[src/rtl/pipe_adder_pkg.sv]
// pipe_adder_pkg: shared stage record and stage-count derivation for pipe_adder
package pipe_adder_pkg;
  typedef struct packed {
    logic valid;
    logic carry;
  } stage_ctl_t;
  function automatic int stages_of(input int width, input int chunk);
    return width / chunk;
  endfunction
endpackage

[src/rtl/adder_stage.sv]
// adder_stage: one CHUNK-bit slice of the carry chain plus its pipeline register
module adder_stage
  import pipe_adder_pkg::*;
#(
  parameter int WIDTH = 8,
  parameter int CHUNK = 4,
  parameter int K = 0
) (
  input  logic             clk,
  input  logic             rst_n,
  input  stage_ctl_t       in_ctl,
  input  logic [WIDTH-1:0] in_a,
  input  logic [WIDTH-1:0] in_b,
  input  logic [WIDTH-1:0] in_s,
  input  logic             nxt_ready,
  output logic             advance,
  output stage_ctl_t       out_ctl,
  output logic [WIDTH-1:0] out_a,
  output logic [WIDTH-1:0] out_b,
  output logic [WIDTH-1:0] out_s
);
  stage_ctl_t ctl_q, ctl_d;
  logic [WIDTH-1:0] a_q, a_d, b_q, b_d, s_q, s_d;
  logic [CHUNK:0] part;
  always_comb begin
    part = {1'b0, in_a[K*CHUNK +: CHUNK]} + {1'b0, in_b[K*CHUNK +: CHUNK]} + {{CHUNK{1'b0}}, in_ctl.carry};
    advance = !ctl_q.valid || nxt_ready;
    ctl_d = ctl_q;
    a_d = a_q;
    b_d = b_q;
    s_d = s_q;
    if (advance) ctl_d.valid = in_ctl.valid;
    if (advance && in_ctl.valid) begin
      ctl_d.carry = part[CHUNK];
      a_d = in_a;
      b_d = in_b;
      s_d = in_s;
      s_d[K*CHUNK +: CHUNK] = part[CHUNK-1:0];
    end
  end
  always_ff @(posedge clk or negedge rst_n) begin
    if (!rst_n) begin
      ctl_q <= '0;
      a_q <= '0;
      b_q <= '0;
      s_q <= '0;
    end else begin
      ctl_q <= ctl_d;
      a_q <= a_d;
      b_q <= b_d;
      s_q <= s_d;
    end
  end
  assign out_ctl = ctl_q;
  assign out_a = a_q;
  assign out_b = b_q;
  assign out_s = s_q;
endmodule

[src/rtl/pipe_adder.sv]
// pipe_adder: valid/ready pipelined adder, CHUNK bits of carry chain per stage.
// Define PIPE_ADDER_SUB_EN to add the sub port (a - b as a + ~b + 1).
module pipe_adder
  import pipe_adder_pkg::*;
#(
  parameter int WIDTH = 8,
  parameter int CHUNK = 4
) (
  input  logic             clk,
  input  logic             rst_n,
  input  logic             in_valid,
  output logic             in_ready,
  input  logic [WIDTH-1:0] a,
  input  logic [WIDTH-1:0] b,
`ifdef PIPE_ADDER_SUB_EN
  input  logic             sub,
`endif
  output logic             out_valid,
  input  logic             out_ready,
  output logic [WIDTH:0]   sum
);
  localparam int STAGES = stages_of(WIDTH, CHUNK);
  stage_ctl_t ctl [STAGES+1];
  logic [WIDTH-1:0] av [STAGES+1];
  logic [WIDTH-1:0] bv [STAGES+1];
  logic [WIDTH-1:0] sv [STAGES+1];
  logic rdy [STAGES+1];
`ifdef PIPE_ADDER_SUB_EN
  // subtraction enters stage 0 as an inverted b with carry-in 1
  assign ctl[0] = '{valid: in_valid, carry: sub};
  assign bv[0] = sub ? ~b : b;
`else
  assign ctl[0] = '{valid: in_valid, carry: 1'b0};
  assign bv[0] = b;
`endif
  assign av[0] = a;
  assign sv[0] = '0;
  assign rdy[STAGES] = out_ready;
  for (genvar k = 0; k < STAGES; k++) begin : g_stage
    adder_stage #(.WIDTH(WIDTH), .CHUNK(CHUNK), .K(k)) u_stage (
      .clk(clk),
      .rst_n(rst_n),
      .in_ctl(ctl[k]),
      .in_a(av[k]),
      .in_b(bv[k]),
      .in_s(sv[k]),
      .nxt_ready(rdy[k+1]),
      .advance(rdy[k]),
      .out_ctl(ctl[k+1]),
      .out_a(av[k+1]),
      .out_b(bv[k+1]),
      .out_s(sv[k+1])
    );
  end
  assign in_ready = rdy[0];
  assign out_valid = ctl[STAGES].valid;
  assign sum = {ctl[STAGES].carry, sv[STAGES]};
endmodule
[config.mk]
export PLATFORM = asap7
export DESIGN_NAME = pipe_adder
export DESIGN_NICKNAME = d
export VERILOG_FILES = /design/src/rtl/pipe_adder_pkg.sv /design/src/rtl/adder_stage.sv /design/src/rtl/pipe_adder.sv
export SDC_FILE = /design/constraint.sdc
export NUM_CORES = 1
export LEC_CHECK = 0
export BUFFER_PORTS_ARGS = -buffer_cell BUFx2_ASAP7_75t_R
export CORE_MARGIN = 1.2
export CORE_UTILIZATION = 58
export CORNER = BC
export DETAILED_ROUTE_END_ITERATION = 6
export PLACE_DENSITY_LB_ADDON = 0.1
export SKIP_LAST_GASP = 1
export SYNTH_ARGS = -nofsm -noshare
export SYNTH_HDL_FRONTEND = slang
export SYNTH_SLANG_ARGS = --single-unit
[constraint.sdc]
# times in ps, capacitances in fF
create_clock -name clk -period 314 [get_ports clk]
set_clock_uncertainty 20 [all_clocks]
set_input_delay 62.8 -clock clk [delete_from_list [all_inputs] [get_ports clk]]
set_output_delay 62.8 -clock clk [all_outputs]
set_load 5 [all_outputs]
==> impl_summary.md <==
STA
The total setup violations reported at the end of the flow is 0. Adding up every negative setup slack in the final design gives 0 ps. The relative max-transition margin is 0.744. For the finished layout, the period the worst path requires is 251 ps. The final-report max-slew violation count is 0.

Setup repair after global routing left no endpoint under its margin. The number of hold violations in the final report came to 0. At the pin with the least slew margin, the transition time is 81.8 ps. The final cycle utilization of the critical path is 0.800. Derived from the worst setup path, the maximum achievable clock frequency is 3.98 GHz.

Critical path
The number of cells traversed by the worst register-to-register path is 8. The critical-path cell with the highest stage delay is DFFASRHQNx1. In this design, the stage delay of the slowest critical-path cell is 60 ps. Along the worst path, the maximum fanout reaches 11. At the worst endpoint, the arrival time is 168 ps.

The worst setup path is of the reg2out kind. The worst endpoint required time is 231 ps. STA classifies the critical path endpoint as an output port. The worst setup path is launched from a flop. Traced cell by cell, the critical path runs through OR3x2, BUFx2.

Placed design
The number of placed instances with taps included is 204. The count of buffers inserted at the top-level ports is 30. The sum of net half-perimeters after detailed placement is 232 microns.

Routability-driven placement finished with a final weighted congestion of 0.477.

Routing
After detailed routing, the wire length on M2 is 94 microns. The final routed DRC violation total is 0. The iteration-0 DRC count of the detailed router is 51. The via count normalized by instance count is 5.22. Dividing the detail-routed wire length by the instance count gives 1.33 microns. The post-detailed-route count of antenna-violating nets is 0. The detailed-routed wire length on M3 is 131 microns. The pre-antenna-repair detailed-routing pass consisted of 2 iterations.

Summed over all layers, the routed wires come to 276 microns. For this block, the via count after detailed routing is 1086. The M4 routed wirelength is 37 microns.

Finish
The count of cells in the finished layout, fillers not included, comes to 208. Leaving out fill and tap cells, the most frequent cells in the layout are BUFx2 (33), DFFASRHQNx1 (24), TIEHIx1 (24). After filler insertion, the fill cell instance count of the layout stands at 168. The final standard cell utilization of the core is 0.748. The number of antenna cells inserted is 0. The area growth from synthesis to layout is 23.2%. The net count of the finished layout is 194. The proportion of layout cells with a drive suffix above 1 is 0.381. The most frequent standard cell in the layout excluding fill and tap cells is BUFx2.

Power
The worst voltage drop across the vdd grid is 7940 uV. The internal power is 233 uW. The sequential fraction of design power is 0.420. The total leakage power is 10.9 nW. Of the total power, the share spent switching nets is 0.356.

The combinational fraction of design power is 0.410. The share of total power dissipated in the clock network is 0.170. For this design the total switching power over the nets is 129 uW. The power per standard cell area is 16300 mW/mm^2.

Yosys
The commonest register cell after synthesis is DFFASRHQNx1. The part of the Yosys area used for sequential elements is 0.504. Of the total synthesized cell area, the portion taken by full adders, half adders and majority gates is 0.0856. In this run the mean area of a mapped cell was 0.157 sq um. The number of different library cells in the post-synthesis netlist is 25. The fraction of registers with async set or reset after synthesis is 1.00. The cell count after synthesis is 115. The main combinational cell family by area after synthesis is simple AND/OR/NAND/NOR gates. The share of the synthesized area in compound gates (AO/OA/AOI/OAI) is 0.130.

The cell area after technology mapping is 18.1 sq um. The register bit count reported by yosys is 24. The total number of yosys warnings is 1. Of the total synthesized cell area, the portion taken by XOR and XNOR cells is 0.0444. Of the total synthesized cell area, the portion taken by AND, OR, NAND and NOR gates is 0.156.

CTS
CTS built an H-tree with a depth of 1. Clock-pin slew was measured on the worst setup and hold paths at 28 ps. The clock buffer count from CTS is 3. The number of buffers added to fix hold violations after cts is 0. The tree built by TritonCTS fans out to 24 sinks. The post-cts repair resize count is 0. The number of setup buffers added after CTS is 0. The maximum count of clock buffers along a single path is 2. At the later pin of the worst-skew pair, clock insertion delay measures 36 ps. In this run the clock root is driven by a BUFx2. The clock tree from TritonCTS is done.

Die
The area of the core region is 29.7 sq um. The die covers 63.6 sq um. The number of cell rows is 20. The initial utilization of the core area, before any placement, comes to 0.607. The die span in y is 7.98 microns. The count of pins on the block boundary is 31. The width of the die is 7.98 microns.

Global routing
The wire length of the first global-routing pass is 469 microns. The total global routing track utilization is 0.0591. The via count of the first global-routing pass is 1158. The pin count of the biggest net entering global routing is 25. The total grt overflow is 0.

Run status
The run finished with clean final reports.

Min path
The path class of the lowest-slack min-delay path is in2async.

Flow run
The number of max-cap violations is 0.
registers in the layout (all words and copies together), names as in the netlist:
register                 count
g_stage.u_stage.out_s       12
g_stage.u_stage.out_ctl      4
g_stage.u_stage.out_a        4
g_stage.u_stage.out_b        4
through the flow:
step	total power [mW]	worst slack (ps)	hold WS, ps	cell area [sq um]
6_report	0.362	62.9	10.7	22.2
5_1_grt	0.374	57.4	10.2	22.2
4_1_cts	0.364	62.1	11.6	22.2
3_5_place_dp	0.305	70.5	21.5	21.8
3_3_place_gp	0.302	78.8	21.0	21.8
2_1_floorplan	0.276	95.2	19.6	19.1
power by group through the flow:
stage	sequential (mW)	clock (mW)	combinational, mW
2_1_floorplan	0.153	0	0.122
3_5_place_dp	0.156	0	0.149
5_1_grt	0.154	0.0647	0.156
3_3_place_gp	0.155	0	0.147
6_report	0.152	0.0616	0.148
4_1_cts	0.152	0.0617	0.150
worst paths after layout:
path	from	endpoint	slack (ps)
worst max register to register	g_stage[0].u_stage.out_a[4]	g_stage[1].u_stage.out_s[6]	83
max in group asynchronous	rst_n	g_stage[0].u_stage.out_ctl[1]	241
worst max-delay path	g_stage[0].u_stage.out_ctl[1]	in_ready	63
worst min-delay path	rst_n	g_stage[0].u_stage.out_b[7]	11
min in group clk	out_ready	g_stage[1].u_stage.out_ctl[1]	12
worst min register to register	g_stage[0].u_stage.out_s[1]	g_stage[0].u_stage.out_s[1]	23
logic make-up after synthesis:
logic type,count (synthesis)
simple gates,30
flops,24
compound gates,23
buf+inv,23
fa+ha+maj,9
xor+xnor,5
other cells,1
synth_stat cells, types with 2 or more instances:
library cell	number	share of area
OA21x2	11	0.062
FAx1	5	0.057
AOI21x1	3	0.019
NOR2x1	5	0.024
AO21x2	4	0.023
INVx1	19	0.046
DFFASRHQNx1	24	0.50
XOR2x2	2	0.018
AND3x1	7	0.034
NAND2x1	12	0.058
XNOR2x2	3	0.027
AO21x1	4	0.019
MAJx2	4	0.029
worst max-delay path, delay by kind of cell, from the launching register on:
family | cells | cell delay [ps]
flops | 1 | 60
simple gates | 1 | 45
buf+inv | 1 | 27
routing by layer:
layer	global-route usage	part of all wire
M2	0.125	0.34
M3	0.115	0.47
M4	0.0339	0.13
M5	0.0181	0.047
M6	0	0
M7	0	0
layout make-up:
type	instances	area [sq um]	area share
sequential	24	9.10	0.409
timing repair buffer	30	2.19	0.0984
tap	40	1.17	0.0525
clock buffer	4	0.394	0.0177
inverter	19	0.831	0.0374
multi-input combinational	67	7.51	0.338
tie	24	1.05	0.0472
(Power assumes the default switching activity.)
